`src/rtl/keypad_lock_ctrl.sv`:
```
// Keypad code lock: collects a BCD entry from one-hot keypad codes, checks it
// against PASSWORD, counts failures, runs a BCD-seconds lockout and drives a buzzer.
module keypad_lock_ctrl #(
    parameter int                  DIGITS    = 3,
    parameter logic [4*DIGITS-1:0] PASSWORD  = 12'h246,
    parameter int                  MAX_TRIES = 3,
    parameter int                  LOCK_SECS = 20,
    parameter int                  CLK_HZ    = 50_000_000,
    parameter int                  KEY_HALF  = 50000,
    parameter int                  OK_HALF   = 25000,
    parameter int                  ERR_HALF  = 100000,
    parameter int                  KEY_LEN   = 10_000_000,
    parameter int                  OK_LEN    = 30_000_000,
    parameter int                  ERR_LEN   = 15_000_000
) (
    input  logic                  clk,
    input  logic                  RSTn,
    input  logic [15:0]           onehot,
    output logic [4*DIGITS-1:0]   disp,
    output logic                  unlocked,
    output logic                  locked_out,
    output logic [3:0]            tries,
    output logic [7:0]            lock_remain,
    output logic                  buzzer
);
    localparam int              W          = 4 * DIGITS;
    localparam logic [W-1:0]    BLANK      = {DIGITS{4'hF}};
    localparam logic [W-1:0]    OPEN_GLYPH = {DIGITS{4'hA}};
    localparam logic [7:0]      LOCK_BCD   = {4'(LOCK_SECS / 10), 4'(LOCK_SECS % 10)};

    typedef enum logic [1:0] {S_ENTRY, S_OPEN, S_LOCK} state_t;
    typedef enum logic [2:0] {K_NONE, K_DIGIT, K_ENTER, K_CLEAR, K_ADMIN} key_t;
    typedef enum logic [1:0] {P_NONE, P_KEY, P_OK, P_ERR} pat_t;

    state_t      state, state_n;
    key_t        key_kind;
    pat_t        start, pat;
    logic [3:0]  key_digit;
    logic [15:0] prev_key;
    logic [W-1:0] disp_n;
    logic [3:0]  count, count_n, tries_n;
    logic [7:0]  remain_n;
    logic [31:0] sec_cnt, sec_n;
    logic [31:0] half_cnt, len_cnt, half_lim, len_lim;
    logic        tone, gap;

    function automatic logic [W-1:0] lock_glyph(input logic [7:0] secs);
        logic [31:0] ext;
        ext = {24'd0, secs};
        return ext[W-1:0];
    endfunction

    function automatic logic [7:0] bcd_dec(input logic [7:0] v);
        if (v[3:0] == 4'd0) return {v[7:4] - 4'd1, 4'd9};
        return {v[7:4], v[3:0] - 4'd1};
    endfunction

    // A key event is a defined code that differs from last cycle's sample.
    always_comb begin
        key_kind  = K_NONE;
        key_digit = 4'd0;
        case (onehot)
            16'h0008: begin key_kind = K_DIGIT; key_digit = 4'd0; end
            16'h0080: begin key_kind = K_DIGIT; key_digit = 4'd1; end
            16'h0040: begin key_kind = K_DIGIT; key_digit = 4'd2; end
            16'h0020: begin key_kind = K_DIGIT; key_digit = 4'd3; end
            16'h0800: begin key_kind = K_DIGIT; key_digit = 4'd4; end
            16'h0400: begin key_kind = K_DIGIT; key_digit = 4'd5; end
            16'h0200: begin key_kind = K_DIGIT; key_digit = 4'd6; end
            16'h8000: begin key_kind = K_DIGIT; key_digit = 4'd7; end
            16'h4000: begin key_kind = K_DIGIT; key_digit = 4'd8; end
            16'h2000: begin key_kind = K_DIGIT; key_digit = 4'd9; end
            16'h0001: key_kind = K_ENTER;
            16'h1000: key_kind = K_CLEAR;
            16'h0100: key_kind = K_ADMIN;
            default:  key_kind = K_NONE;
        endcase
        if (onehot == prev_key) key_kind = K_NONE;
    end

    always_ff @(posedge clk or negedge RSTn) begin
        if (!RSTn) begin
            state       <= S_ENTRY;
            prev_key    <= 16'h0000;
            disp        <= BLANK;
            count       <= 4'd0;
            tries       <= 4'd0;
            lock_remain <= 8'h00;
            sec_cnt     <= 32'd0;
        end else begin
            state       <= state_n;
            prev_key    <= onehot;
            disp        <= disp_n;
            count       <= count_n;
            tries       <= tries_n;
            lock_remain <= remain_n;
            sec_cnt     <= sec_n;
        end
    end

    always_comb begin
        state_n  = state;
        disp_n   = disp;
        count_n  = count;
        tries_n  = tries;
        remain_n = lock_remain;
        sec_n    = sec_cnt;
        start    = P_NONE;
        case (state)
            S_ENTRY: begin
                case (key_kind)
                    K_DIGIT: begin
                        if (count < 4'(DIGITS)) begin
                            disp_n  = (disp << 4) | W'(key_digit);
                            count_n = count + 4'd1;
                            start   = P_KEY;
                        end
                    end
                    K_CLEAR: begin
                        disp_n  = BLANK;
                        count_n = 4'd0;
                        start   = P_KEY;
                    end
                    K_ENTER: begin
                        count_n = 4'd0;
                        if (count == 4'(DIGITS) && disp == PASSWORD) begin
                            state_n = S_OPEN;
                            tries_n = 4'd0;
                            disp_n  = OPEN_GLYPH;
                            start   = P_OK;
                        end else begin
                            disp_n = BLANK;
                            start  = P_ERR;
                            if (tries + 4'd1 == 4'(MAX_TRIES)) begin
                                state_n  = S_LOCK;
                                tries_n  = 4'd0;
                                remain_n = LOCK_BCD;
                                sec_n    = 32'd0;
                                disp_n   = lock_glyph(LOCK_BCD);
                            end else begin
                                tries_n = tries + 4'd1;
                            end
                        end
                    end
                    K_ADMIN: begin
                        tries_n = 4'd0;
                        disp_n  = BLANK;
                        count_n = 4'd0;
                    end
                    default: ;
                endcase
            end
            S_OPEN: begin
                disp_n = OPEN_GLYPH;
                if (key_kind == K_ENTER || key_kind == K_CLEAR) begin
                    state_n = S_ENTRY;
                    disp_n  = BLANK;
                    count_n = 4'd0;
                    start   = P_KEY;
                end
            end
            S_LOCK: begin
                if (key_kind == K_ADMIN) begin
                    state_n  = S_ENTRY;
                    tries_n  = 4'd0;
                    disp_n   = BLANK;
                    count_n  = 4'd0;
                    remain_n = 8'h00;
                    sec_n    = 32'd0;
                end else if (sec_cnt == 32'(CLK_HZ - 1)) begin
                    sec_n    = 32'd0;
                    remain_n = bcd_dec(lock_remain);
                    if (remain_n == 8'h00) begin
                        state_n = S_ENTRY;
                        disp_n  = BLANK;
                    end else begin
                        disp_n = lock_glyph(remain_n);
                    end
                end else begin
                    sec_n = sec_cnt + 32'd1;
                end
            end
            default: state_n = S_ENTRY;
        endcase
    end

    assign unlocked   = (state == S_OPEN);
    assign locked_out = (state == S_LOCK);

    always_comb begin
        half_lim = 32'(KEY_HALF - 1);
        len_lim  = 32'(KEY_LEN - 1);
        case (pat)
            P_OK:    begin half_lim = 32'(OK_HALF - 1);  len_lim = 32'(OK_LEN - 1);  end
            P_ERR:   begin half_lim = 32'(ERR_HALF - 1); len_lim = 32'(ERR_LEN - 1); end
            default: ;
        endcase
    end

    // A new pattern always restarts both counters, overriding any running one.
    always_ff @(posedge clk or negedge RSTn) begin
        if (!RSTn) begin
            pat      <= P_NONE;
            tone     <= 1'b0;
            half_cnt <= 32'd0;
            len_cnt  <= 32'd0;
        end else if (start != P_NONE) begin
            pat      <= start;
            tone     <= 1'b1;
            half_cnt <= 32'd0;
            len_cnt  <= 32'd0;
        end else if (pat != P_NONE) begin
            if (len_cnt == len_lim) begin
                pat  <= P_NONE;
                tone <= 1'b0;
            end else begin
                len_cnt <= len_cnt + 32'd1;
                if (half_cnt == half_lim) begin
                    half_cnt <= 32'd0;
                    tone     <= ~tone;
                end else begin
                    half_cnt <= half_cnt + 32'd1;
                end
            end
        end
    end

    assign gap    = (pat == P_ERR) && (len_cnt >= 32'(ERR_LEN / 3)) && (len_cnt <= 32'(2 * ERR_LEN / 3));
    assign buzzer = tone & ~gap;

endmodule

```
`config.mk`:
```
export PLATFORM = asap7
export DESIGN_NAME = keypad_lock_ctrl
export DESIGN_NICKNAME = d
export VERILOG_FILES = /design/src/rtl/keypad_lock_ctrl.sv
export SDC_FILE = /design/constraint.sdc
export NUM_CORES = 1
export LEC_CHECK = 0
export ABC_AREA = 1
export BUFFER_PORTS_ARGS = -buffer_cell BUFx4_ASAP7_75t_R
export CAP_MARGIN = 20
export CORE_AREA = 0.8 0.8 17.6 17.8
export CORNER = TC
export CTS_CLUSTER_DIAMETER = 10
export CTS_CLUSTER_SIZE = 28
export DETAILED_ROUTE_END_ITERATION = 7
export DIE_AREA = 0 0 18.4 18.6
export PLACE_DENSITY_LB_ADDON = 0.1
export SYNTH_ARGS = -nofsm -noshare
export SYNTH_HDL_FRONTEND = slang
export SYNTH_SLANG_ARGS = --single-unit
```
`constraint.sdc`:
```
# times in ps, capacitances in fF
create_clock -name clk -period 800 [get_ports clk]
set_input_delay 160 -clock clk [delete_from_list [all_inputs] [get_ports clk]]
set_output_delay 160 -clock clk [all_outputs]
set_load 1 [all_outputs]
```
* After elaboration in Yosys (flattened, before gate mapping)
Cells that the tools add are included.
W data, S select, Z words.
** Storage, ports and cells
- Word-level logic and storage cells :: 163
- Flip-flop bits (word level) :: 145
- Input bits :: 18
- Output and inout bits :: 27
** Operators by class
- Reduce and logical (&&, ||, !) cells :: 26
- Muxes and demuxes :: 71
- $lt $le $gt $ge :: 3
- Add/sub/neg operators :: 7
- Equality and inequality tests :: 41
- Bitwise logic cells :: 4
** Operator list (number)
- $mux W32 :: 12
- $add A32 B1 Y32 const B :: 3
- $mux W8 :: 10
- $mux W12 :: 6
- $pmux W12 S3 :: 2
- $eq A32 B32 Y1 :: 2
- $pmux W32 S2 :: 1
- $pmux W25 S2 :: 1
- $pmux W4 S9 :: 1
- $pmux W17 S2 :: 1
- $eq A32 B26 Y1 const B :: 1
- $ge A32 B23 Y1 const B :: 1
- $le A32 B24 Y1 const B :: 1
- $pmux W4 S2 :: 3
- $mux W2 :: 10
- $mux W4 :: 5
- $eq A16 B1 Y1 const B :: 1
- $eq A16 B10 Y1 const B :: 1
- $eq A16 B11 Y1 const B :: 1
- $eq A16 B12 Y1 const B :: 1
- $eq A16 B13 Y1 const B :: 1
- $eq A16 B14 Y1 const B :: 1
- $eq A16 B15 Y1 const B :: 1
- $eq A16 B16 Y1 :: 1
- 47 further kinds :: 84

* Longest topological paths before layout
Gate-level depths: netlist of run 1.
- Depth in word-level cells :: 16
- Gate-level depth with buffers :: 17
- Mapped depth without buffers :: 16

* Least setup slack after synthesis of run 1
No wires, ideal clock.
- Path type :: input to register
- From :: input onehot[15]
- To :: register half_cnt[10]
- Setup time :: 23.9 ps
- Setup slack :: 295.5 ps
- Path buffers :: 1
- Cell stages on the path :: 16
- Arrival :: 480.6 ps
- Required time :: 776.1 ps
- Cell sequence :: NOR2x1 > NAND2x2 > NOR2x2 > NAND2x1 > INVx1 > AO21x1 > NAND2x2 > INVx2 > NOR2x1 > AOI21x1 > OAI21x1 > NOR2x2 > NAND2x2 > INVx4 > BUFx6f > OAI21x1
** Between the ends
- Longest elaborated chain between the ends :: 11
- Elaborated cells on any way between the ends :: 29
- Classes of those cells :: 18 x eq/ne; 6 x mux; 5 x reduce/logical
** Ends and longest elaborated chain
- start: declaration :: line 18 : input logic [15:0] onehot,
- $eq A16 B14 Y1, or another cell as far along :: line 62 : case (onehot)
- $reduce_or A10 Y1 (no source line)
- $pmux W3 S4 :: line 62
- $mux W3 * :: line 78 : if (onehot == prev_key) key_kind = K_NONE;
- $eq A3 B2 Y1 :: line 111, 155
- $logic_or A1 B1 Y1 :: line 155 : if (key_kind == K_ENTER || key_kind == K_CLEAR) begin
- $mux W1 :: line 155
- $pmux W2 S2 * :: line 109 : case (state)
- $reduce_bool A2 Y1 * :: line 207 : end else if (start != P_NONE) begin
- $ne A2 B2 Y1 (no source line) or $reduce_bool A2 Y1 (tied branches)
- $reduce_and A2 Y1 (no source line)
- end signal: assignment :: line 222 : half_cnt <= half_cnt + 32'd1;
- end: declaration :: line 44 : logic [31:0] half_cnt, len_cnt, half_lim, len_lim;
Every way passes the cells marked *; elsewhere a longest branch is shown, timed or not.
A chain may end at the register's enable or synchronous reset.

* Final worst setup path of run 1
- From :: input onehot[15]
- To :: register half_cnt[16]
Same word-level chain as after synthesis.

==> results of run 1 <==
==> registers in the layout, summed over array words and instances (netlist names) <==
| name | count |
|---|---|
| tone | 1 |
| tries | 4 |
| disp | 12 |
| len_cnt | 32 |
| state | 2 |
| half_cnt | 32 |
| sec_cnt | 32 |
| prev_key | 16 |
| count | 4 |
| pat | 2 |
| lock_remain | 8 |
==> final cells by class <==
cell class / instances / area (um2)
Clock buffer: 20 / 3.79
Clock inverter: 12 / 1.43
Fill cell: 1574 / 110
Inverter: 171 / 7.64
Multi-Input combinational cell: 799 / 87.0
Sequential cell: 145 / 55.0
Tap cell: 124 / 3.62
Tie cell: 145 / 6.34
Timing Repair Buffer: 48 / 4.96
==> how the worst max path moves through the flow <==
| stage | start | endpoint | slack, ps | cells after the start |
|---|---|---|---|---|
| floorplan | onehot[15] | half_cnt[10] | 295 | 16 |
| global placement | onehot[15] | half_cnt[14] | 160 | 16 |
| detailed placement | onehot[15] | half_cnt[16] | 153 | 16 |
| CTS | onehot[15] | half_cnt[16] | 242 | 16 |
| global route | onehot[6] | half_cnt[18] | 219 | 15 |
| finish | onehot[15] | half_cnt[16] | 235 | 16 |
==> power by group <==
group	internal (uW)	switching (uW)	total [uW]
combinational	89.0	84.3	173
clock	106	96.6	202
sequential	186	27.7	214
total	381	209	590
==> layer usage <==
| metal | part of all wire [%] | wire (um) |
|---|---|---|
| M7 | 0 | 0 |
| M5 | 1.7 | 48 |
| M6 | 0 | 0 |
| M3 | 51 | 1430 |
| M2 | 40 | 1140 |
| M4 | 7.3 | 207 |
==> stage by stage <==
stage	std cells	instance area, um2
4_1_cts	1464	170
6_report	1464	170
3_5_place_dp	1432	165
3_3_place_gp	1432	165
5_1_grt	1464	170
2_1_floorplan	1292	159
==> logic make-up (layout without fill, tap and decap cells) <==
kind of cell,after synthesis,after routing,synth area share (%)
other cells,1,145,0.0287
compound gates,200,200,15.2
simple gates,517,517,33.3
buf+inv,203,251,6.75
flops,145,145,36.1
xor+xnor,82,82,8.63
==> cells in the final DEF, fill, tap and decap left out, drive strengths merged, types with 45 or more instances in the layout <==
| master | count |
|---|---|
| TIEHI | 145 |
| AND3 | 85 |
| NAND2 | 135 |
| DFFASRHQN | 145 |
| INV | 182 |
| XOR2 | 67 |
| NAND3 | 45 |
| NOR2 | 113 |
| BUF | 68 |
| OAI21 | 68 |
==> flow_summary_export.csv, run 1 <==
group,metric,value,unit
timing,clock_skew,7.40,ps
cells_and_area,utilization,60.6,%
drt,drt_iter0_drc,162,
clock_tree,numCtsBuffers,17,
logic_synthesis,synthDominantCellAreaShare,36.1,%
floorplan,rows,62,
cells_and_area,area_delta_synth_final,11.5,%
timing,period_minus_slack,565,ps
floorplan,pin_count,45,
logic_synthesis,yosysMostFrequentCell,"INVx1",
clock_tree,root_buffer,"BUFx4",
drt,wl_per_cell,1.93,um
clock_tree,clock_path_buffers,2,
critical_path,crit_top_cell,"NAND2x2",
cells_and_area,nets,1345,
critical_path,cp_slowest_cell,"NAND2x2",
critical_path,cp_cell_sequence,"BUFx4 -> NOR2x1 -> NAND2x2 -> NOR2x2 -> NAND2x1 -> INVx1 -> AO21x1 -> NAND2x2 -> INVx2 -> NOR2x1 -> AOI21x1 -> OAI21x1 -> NOR2x2 -> NAND2x2 -> INVx4 -> OAI21x1",
timing,worstMarginPinSlew,199,ps
logic_synthesis,synthArstFlopShare,100,%
pwr,power,590,uW
critical_path,rrSetupSlack,262,ps
min_path,hold_end,"disp[9]",
drt,post-route-drc-count,0,
floorplan,start_util,54.3,%
logic_synthesis,synth_cell_types,34,
critical_path,path_buf_inv,4,
cells_and_area,drive_gt1_share,18.2,%
clock_tree,cts_tree,"done",
placement,post-place-ws,153,ps
grt,grt.overflow.total,0,
floorplan,core,280,um2
flow_run,max_cap_violations,0,
floorplan,die_h,18.6,um
clock_tree,h-tree-depth,4,
min_path,hp-class,"reg -> reg",
logic_synthesis,synth_area,152,um2
logic_synthesis,syn_inst,1148,
floorplan,dieArea,342,um2
timing,holdWs,57.4,ps
critical_path,crit_family,"simple AND/OR/NAND/NOR gates",
drt,drtAntennaViolNets,0,
pwr,irDropWorstVdd,1580,uV
timing,hold_viol,0,
grt,use_m4,1.97,%
grt,grt_util_m3,21.3,%
placement,gp_congestion,0.574,
timing,maxSlewViolCount,0,
pwr,cellLeakagePower,0.130,uW
grt,grt_max_degree,91,
logic_synthesis,synth_top_area_cell,"DFFASRHQNx1",
logic_synthesis,synth_warnings,1,
timing,setup_tns,0,ps
drt,via_per_inst,7.13,
clock_tree,cts_hold_buf,0,
critical_path,setup.worst_path.class,"in -> reg",
drt,vias,10400,
min_path,min_from,"disp[9]",
critical_path,reg2reg_from,"pat[1]",
outcome,status,"finished clean",
grt,grt-busiest-layer,"M2",
critical_path,critical_path.max_fanout,23,
timing,max_slew_margin,37.7,%
grt,grt_pass1_vias,9470,
pwr,powerDensity,3470,nW/um2
logic_synthesis,ys_top_cells_by_count,"162 x INVx1, 145 x DFFASRHQNx1, 127 x NAND2x1",
grt,track_usage,10.4,%
placement,portBuffers,44,
grt,use_m2,25.1,%
clock_tree,clock_latency,87,ps
critical_path,r2r_end,"half_cnt[16]",
clock_tree,clock-sinks,145,
logic_synthesis,synthFlopType,"DFFASRHQNx1",
clock_tree,cts_setup_buffers,0,
timing,setup_viol,0,
logic_synthesis,avgSynthCellArea,0.133,um2
clock_tree,cts_resized,0,
logic_synthesis,synth_seq_cells,145,
critical_path,endpoint_kind,"register",
critical_path,max_stage_delay,77,ps
timing,fin_crit_sh,70.7,%
critical_path,crit_arrival,623,ps
drt,drt-total-wl,2.83,mm
timing,rsz0062_at_grt,"false",
logic_synthesis,yosysSeqAreaShare,36.1,%
drt,firstDrtPassIters,4,
floorplan,fp.dieW,18.4,um
timing,fmax,1770,MHz
placement,place_hpwl,2.10,mm
cells_and_area,diodes,0,
min_path,min_path_cells,1,
critical_path,r2r_cells,10,
critical_path,cp-start-kind,"primary input",
critical_path,worstPathRequired,858,ps
timing,worst_slack,235,ps
grt,grt_pass1_wl,4.63,mm
logic_synthesis,synthTopCellsByArea,"DFFASRHQNx1 36%, NAND2x1 7.3%, XOR2x2 7.1%",
clock_tree,cts.clk_slew.worst_paths,17,ps
Note: power is estimated with default switching activity, not from simulation.
==> inputs of run 2 (changes only) <==
==> constraint.sdc (replaced) <==
# times in ps, capacitances in fF
create_clock -name clk -period 490 [get_ports clk]
set_input_delay 98 -clock clk [delete_from_list [all_inputs] [get_ports clk]]
set_output_delay 98 -clock clk [all_outputs]
set_load 1 [all_outputs]
==> run 2 against run 1 <==
Core utilization up 1.4 points. Register-to-register slack lost 220 ps. Wire length is 4.3% higher. Count of clock-buffer cells in the layout down 1. Global-route usage is 0.37 points higher. Critical path type is now reg -> out. Critical endpoint is now buzzer. Highest routed layer unchanged.
==> flow_summary_export.csv, run 2 (same netlist as run 1, synthesis figures left out) <==
group,metric,value,unit
timing,rsz0062_at_grt,"false",
timing,hold_viol,0,
timing,setup_viol,0,
clock_tree,root_buffer,"BUFx4",
clock_tree,numCtsBuffers,17,
pwr,powerDensity,5600,nW/um2
cells_and_area,reg_top3,"half_cnt x32, len_cnt x32, sec_cnt x32",
grt,track_usage,10.7,%
critical_path,worstPathRequired,392,ps
drt,drt_iter0_drc,169,
min_path,hp-class,"in -> reg",
cells_and_area,layout_common_cells,"160 x INVx1, 145 x DFFASRHQNx1, 145 x TIEHIx1",
pwr,irDropWorstVdd,2370,uV
timing,holdWs,19.3,ps
grt,grt_pass1_wl,4.78,mm
clock_tree,clock_latency,89,ps
timing,max_slew_margin,41.3,%
cells_and_area,multiInputGateArea,87.1,um2
critical_path,endpoint_kind,"output port",
cells_and_area,fillers,1555,
grt,grt_pass1_vias,9713,
cells_and_area,instances_no_fill,1491,
clock_tree,cts.clk_slew.worst_paths,18,ps
drt,post-route-drc-count,0,
flow_run,max_cap_violations,0,
placement,portBuffers,44,
floorplan,die_h,18.6,um
cells_and_area,seqCellArea,55.0,um2
cells_and_area,mostFrequentLayoutCell,"INVx1",
timing,maxSlewViolCount,0,
cells_and_area,diodes,0,
timing,fin_crit_sh,97.4,%
critical_path,crit_arrival,379,ps
floorplan,pin_count,45,
clock_tree,h-tree-depth,4,
floorplan,dieArea,342,um2
placement,gp_congestion,0.579,
timing,setup_tns,0,ps
clock_tree,clock_path_buffers,2,
floorplan,fp.dieW,18.4,um
outcome,status,"finished clean",
placement,dpl.cell_count,1454,
cells_and_area,nets,1372,
timing,worstMarginPinSlew,188,ps
drt,vias,10600,
drt,firstDrtPassIters,3,
critical_path,setup.worst_path.class,"reg -> out",
clock_tree,cts_tree,"done",
critical_path,critical_path.max_fanout,4,
drt,via_per_inst,7.12,
placement,place_hpwl,2.21,mm
pwr,cellLeakagePower,0.138,uW
drt,drt-total-wl,2.95,mm
clock_tree,clock-sinks,145,
grt,grt_max_degree,72,
timing,clock_skew,8.03,ps
drt,drtAntennaViolNets,0,
floorplan,rows,62,
floorplan,core,280,um2
cells_and_area,area_delta_synth_final,13.9,%
critical_path,cp-start-kind,"register",
timing,fmax,2100,MHz
floorplan,start_util,54.3,%
grt,grt.overflow.total,0,
drt,wl_per_cell,1.98,um
cells_and_area,drive_gt1_share,20.0,%
timing,period_minus_slack,477,ps
==> run 2: cell count changes in the layout (fill, tap and decap cells not counted), sizes merged <==
cell / previous run / this run
BUF: 68 / 94
CKINVDC: 1 / 4
INV: 182 / 180
==> run 2: routing by layer <==
layer	up-vias	routed length, um	GRT usage [%]
M7	-	0	0
M6	0	0	0
M5	0	38	2.13
M4	36	224	1.95
M3	491	1540	22.6
M2	6012	1150	25.7
M1	4081	-	-
==> run 2: final timing paths <==
check | startpoint | endpoint | slack, ps | depth (start not counted)
worst max-delay path | len_cnt[10] | buzzer | 13 | 7
worst min-delay path | onehot[14] | prev_key[14] | 19 | 1
worst max register to register | half_cnt[0] | half_cnt[24] | 43 | 13
worst min register to register | disp[9] | disp[9] | 56 | 1
max in group asynchronous | RSTn | len_cnt[5] | 318 | 2
min in group asynchronous | RSTn | prev_key[14] | 39 | 1
==> run 2: power breakdown <==
| group | internal [uW] | switching [uW] | leakage (uW) |
|---|---|---|---|
| sequential | 304 | 44.7 | 0.0229 |
| clock | 171 | 167 | 0.00724 |
| combinational | 146 | 138 | 0.107 |
| total | 621 | 350 | 0.138 |
==> run 2: cell type report <==
cell class	instances	area share, %
clock buffer	19	2.10
clock inverter	13	1.31
inverter	171	4.42
multi-input combinational	799	50.2
sequential	145	31.7
tap	124	2.08
tie	145	3.65
timing repair buffer	75	4.59
==> run 2: worst max-delay path, stage by stage (launching register included) <==
cell         delay [ps]
DFFASRHQNx1          74
INVx1                30
AND4x1               44
AND5x1               42
AO221x1              29
AND3x1               30
NOR2x1               12
BUFx4                28
==> run 2: repair_timing <==
item | CTS | global route
setup buffers | 2 | 3
cloned | 0 | 0
resized for setup | 0 | 3
pin swaps | 0 | 0
endpoints found under the setup margin | 1 | 1
hold buffers | 0 | 0
==> run 2: stage by stage <==
step                      total power, uW  area (um2)  utilization (%)  worst slack, ps
after floorplan                       558         159                -             47.5
after global placement                636         167             59.6            -1.23
final                                 971         174             61.9             12.9
after CTS                             976         173             61.8             1.02
after detailed placement              638         167             59.6            -9.21
after global routing                 1000         174             61.9             1.01
==> inputs of run 3 (changes only) <==
--- a/config.mk
+++ b/config.mk
@@ -10,6 +10,7 @@
 export CAP_MARGIN = 20
 export CORE_AREA = 0.8 0.8 17.6 17.8
 export CORNER = TC
+export CTS_BUF_LIST = BUFx4_ASAP7_75t_R
 export CTS_CLUSTER_DIAMETER = 10
 export CTS_CLUSTER_SIZE = 28
 export DETAILED_ROUTE_END_ITERATION = 7
==> constraint.sdc (replaced) <==
# times in ps, capacitances in fF
create_clock -name clk -period 421 [get_ports clk]
set_input_delay 84.2 -clock clk [delete_from_list [all_inputs] [get_ports clk]]
set_output_delay 84.2 -clock clk [all_outputs]
set_load 1 [all_outputs]
==> run 3 against run 2 <==
Global-route usage grew 0.079 points. Core utilization grew 1.9 points. The run now ends with setup timing unresolved. Cell area grew 3.1%. Critical path type unchanged.
==> flow_summary_export.csv, run 3 (same netlist as run 1, synthesis figures left out) <==
group,metric,value,unit
floorplan,pin_count,45,
pwr,p_clk_share,26.1,%
pwr,cellLeakagePower,0.151,uW
pwr,intPower,628,uW
cells_and_area,nets,1454,
drt,drtAntennaViolNets,0,
cells_and_area,drive_gt1_share,24.7,%
pwr,powerDensity,5650,nW/um2
critical_path,critical_path.max_fanout,4,
pwr,power,1010,uW
clock_tree,cts_hold_buf,0,
grt,track_usage,10.8,%
clock_tree,clock_latency,80,ps
pwr,seqPwrFrac,39.2,%
timing,setup_viol,1,
placement,place_hpwl,2.27,mm
clock_tree,numCtsBuffers,17,
outcome,violations,"setup timing",
critical_path,path_buf_inv,2,
cells_and_area,instances_no_fill,1573,
outcome,status,"complete, but fails checks",
floorplan,rows,62,
placement,gp_congestion,0.580,
drt,drt-total-wl,2.95,mm
placement,portBuffers,44,
clock_tree,cts.clk_slew.worst_paths,26,ps
timing,worstMarginPinSlew,149,ps
timing,period_minus_slack,439,ps
grt,grt_max_degree,59,
floorplan,start_util,54.3,%
critical_path,max_stage_delay,79,ps
floorplan,die_h,18.6,um
timing,max_slew_margin,53.3,%
timing,fin_crit_sh,104,%
clock_tree,h-tree-depth,4,
drt,vias,10900,
timing,maxSlewViolCount,0,
clock_tree,cts_tree,"done",
pwr,irDropWorstVdd,2460,uV
critical_path,crit_family,"compound AO/OA/AOI/OAI gates",
timing,worst_slack,-17.6,ps
critical_path,endpoint_kind,"output port",
flow_run,max_cap_violations,0,
critical_path,worstPathRequired,337,ps
floorplan,core,280,um2
timing,clock_skew,7.66,ps
floorplan,dieArea,342,um2
critical_path,setup.worst_path.class,"reg -> out",
cells_and_area,mostFrequentLayoutCell,"INVx1",
drt,firstDrtPassIters,4,
drt,post-route-drc-count,0,
pwr,combinationalPowerShare,34.7,%
critical_path,cp_cell_sequence,"NOR2x1 -> INVx1 -> AO21x1 -> AO21x1 -> AOI21x1 -> OA21x2 -> AO221x1 -> AND3x1 -> NOR2x1 -> BUFx4f",
critical_path,crit_arrival,354,ps
cells_and_area,area_delta_synth_final,17.5,%
clock_tree,clock_path_buffers,2,
timing,fmax,2280,MHz
critical_path,cp_slowest_cell,"DFFASRHQNx1",
floorplan,fp.dieW,18.4,um
grt,grt_pass1_wl,4.82,mm
pwr,switchingPower,384,uW
cells_and_area,diodes,0,
cells_and_area,reg_top3,"half_cnt x32, len_cnt x32, sec_cnt x32",
drt,wl_per_cell,1.87,um
min_path,hp-class,"in -> reg",
placement,dpl.cell_count,1521,
timing,hold_viol,0,
grt,grt.overflow.total,0,
clock_tree,root_buffer,"BUFx4",
clock_tree,clock-sinks,145,
grt,grt_pass1_vias,10100,
timing,rsz0062_at_grt,"true",
critical_path,cp-start-kind,"register",
cells_and_area,layout_common_cells,"161 x INVx1, 145 x DFFASRHQNx1, 145 x TIEHIx1",
drt,via_per_inst,6.91,
pwr,p_sw_share,37.9,%
drt,drt_iter0_drc,228,
run 3: cell types whose count changed in the layout (fill, tap and decap cells not counted), moves of 2 or more:
cell          change
INVx6             +2
INVx3             +5
BUFx10           -16
BUFx4            +16
CKINVDCx5p33      -3
BUFx6f            +7
BUFx3            +74
run 3: through the flow:
step / setup WS [ps] / utilization, % / TNS (ps) / hold slack (ps) / cell area [um2]
after floorplan: -0.815 / - / -7.40 / 54.8 / 159
after global placement: -37.0 / 61.9 / -2590 / 56.9 / 174
after detailed placement: -44.5 / 61.9 / -3368 / 57.1 / 174
after CTS: -23.1 / 63.4 / -23.1 / 8.35 / 178
after global routing: -36.1 / 63.9 / -36.7 / 5.51 / 179
final: -17.6 / 63.9 / -17.6 / 13.6 / 179
run 3: per-layer routing:
layer	routed length, um	vias up	track usage (%)
M7	0	-	0
M1	-	4244	-
M4	244	46	2.17
M2	1150	6026	26.0
M5	40	0	1.97
M3	1520	554	22.6
M6	0	0	0
run 3: final timing paths:
kind                       startpoint           end  slack, ps  cells past startpoint
setup reg to reg           len_cnt[0]    len_cnt[7]         11                     12
hold reg to reg               disp[9]       disp[9]         55                      1
hold / removal              onehot[0]   prev_key[0]         14                      1
max in group asynchronous        RSTn    len_cnt[8]        272                      2
setup / recovery           len_cnt[9]        buzzer        -18                     10
min in group asynchronous        RSTn  prev_key[15]         25                      1
run 3: power groups by stage:
stage / logic, uW / registers [uW] / clock network, uW
6_report: 351 / 397 / 264
5_1_grt: 369 / 401 / 283
4_1_cts: 347 / 397 / 269
3_5_place_dp: 345 / 407 / 0
3_3_place_gp: 343 / 406 / 0
2_1_floorplan: 247 / 403 / 0
run 3: repair_timing:
item | 4_1_cts | 5_1_grt
gates resized for setup | 2 | 3
pin swaps | 2 | 4
setup endpoints to repair | 1 | 10
endpoints found under the hold margin | 0 | 0
setup buffers | 8 | 12
run 3: cell type report:
class	count	area (um2)
Clock buffer	18	1.84
Clock inverter	14	1.55
Fill cell	1598	101
Inverter	171	7.68
Multi-Input combinational cell	799	87.3
Sequential cell	145	55.0
Tap cell	124	3.62
Tie cell	145	6.34
Timing Repair Buffer	157	15.7
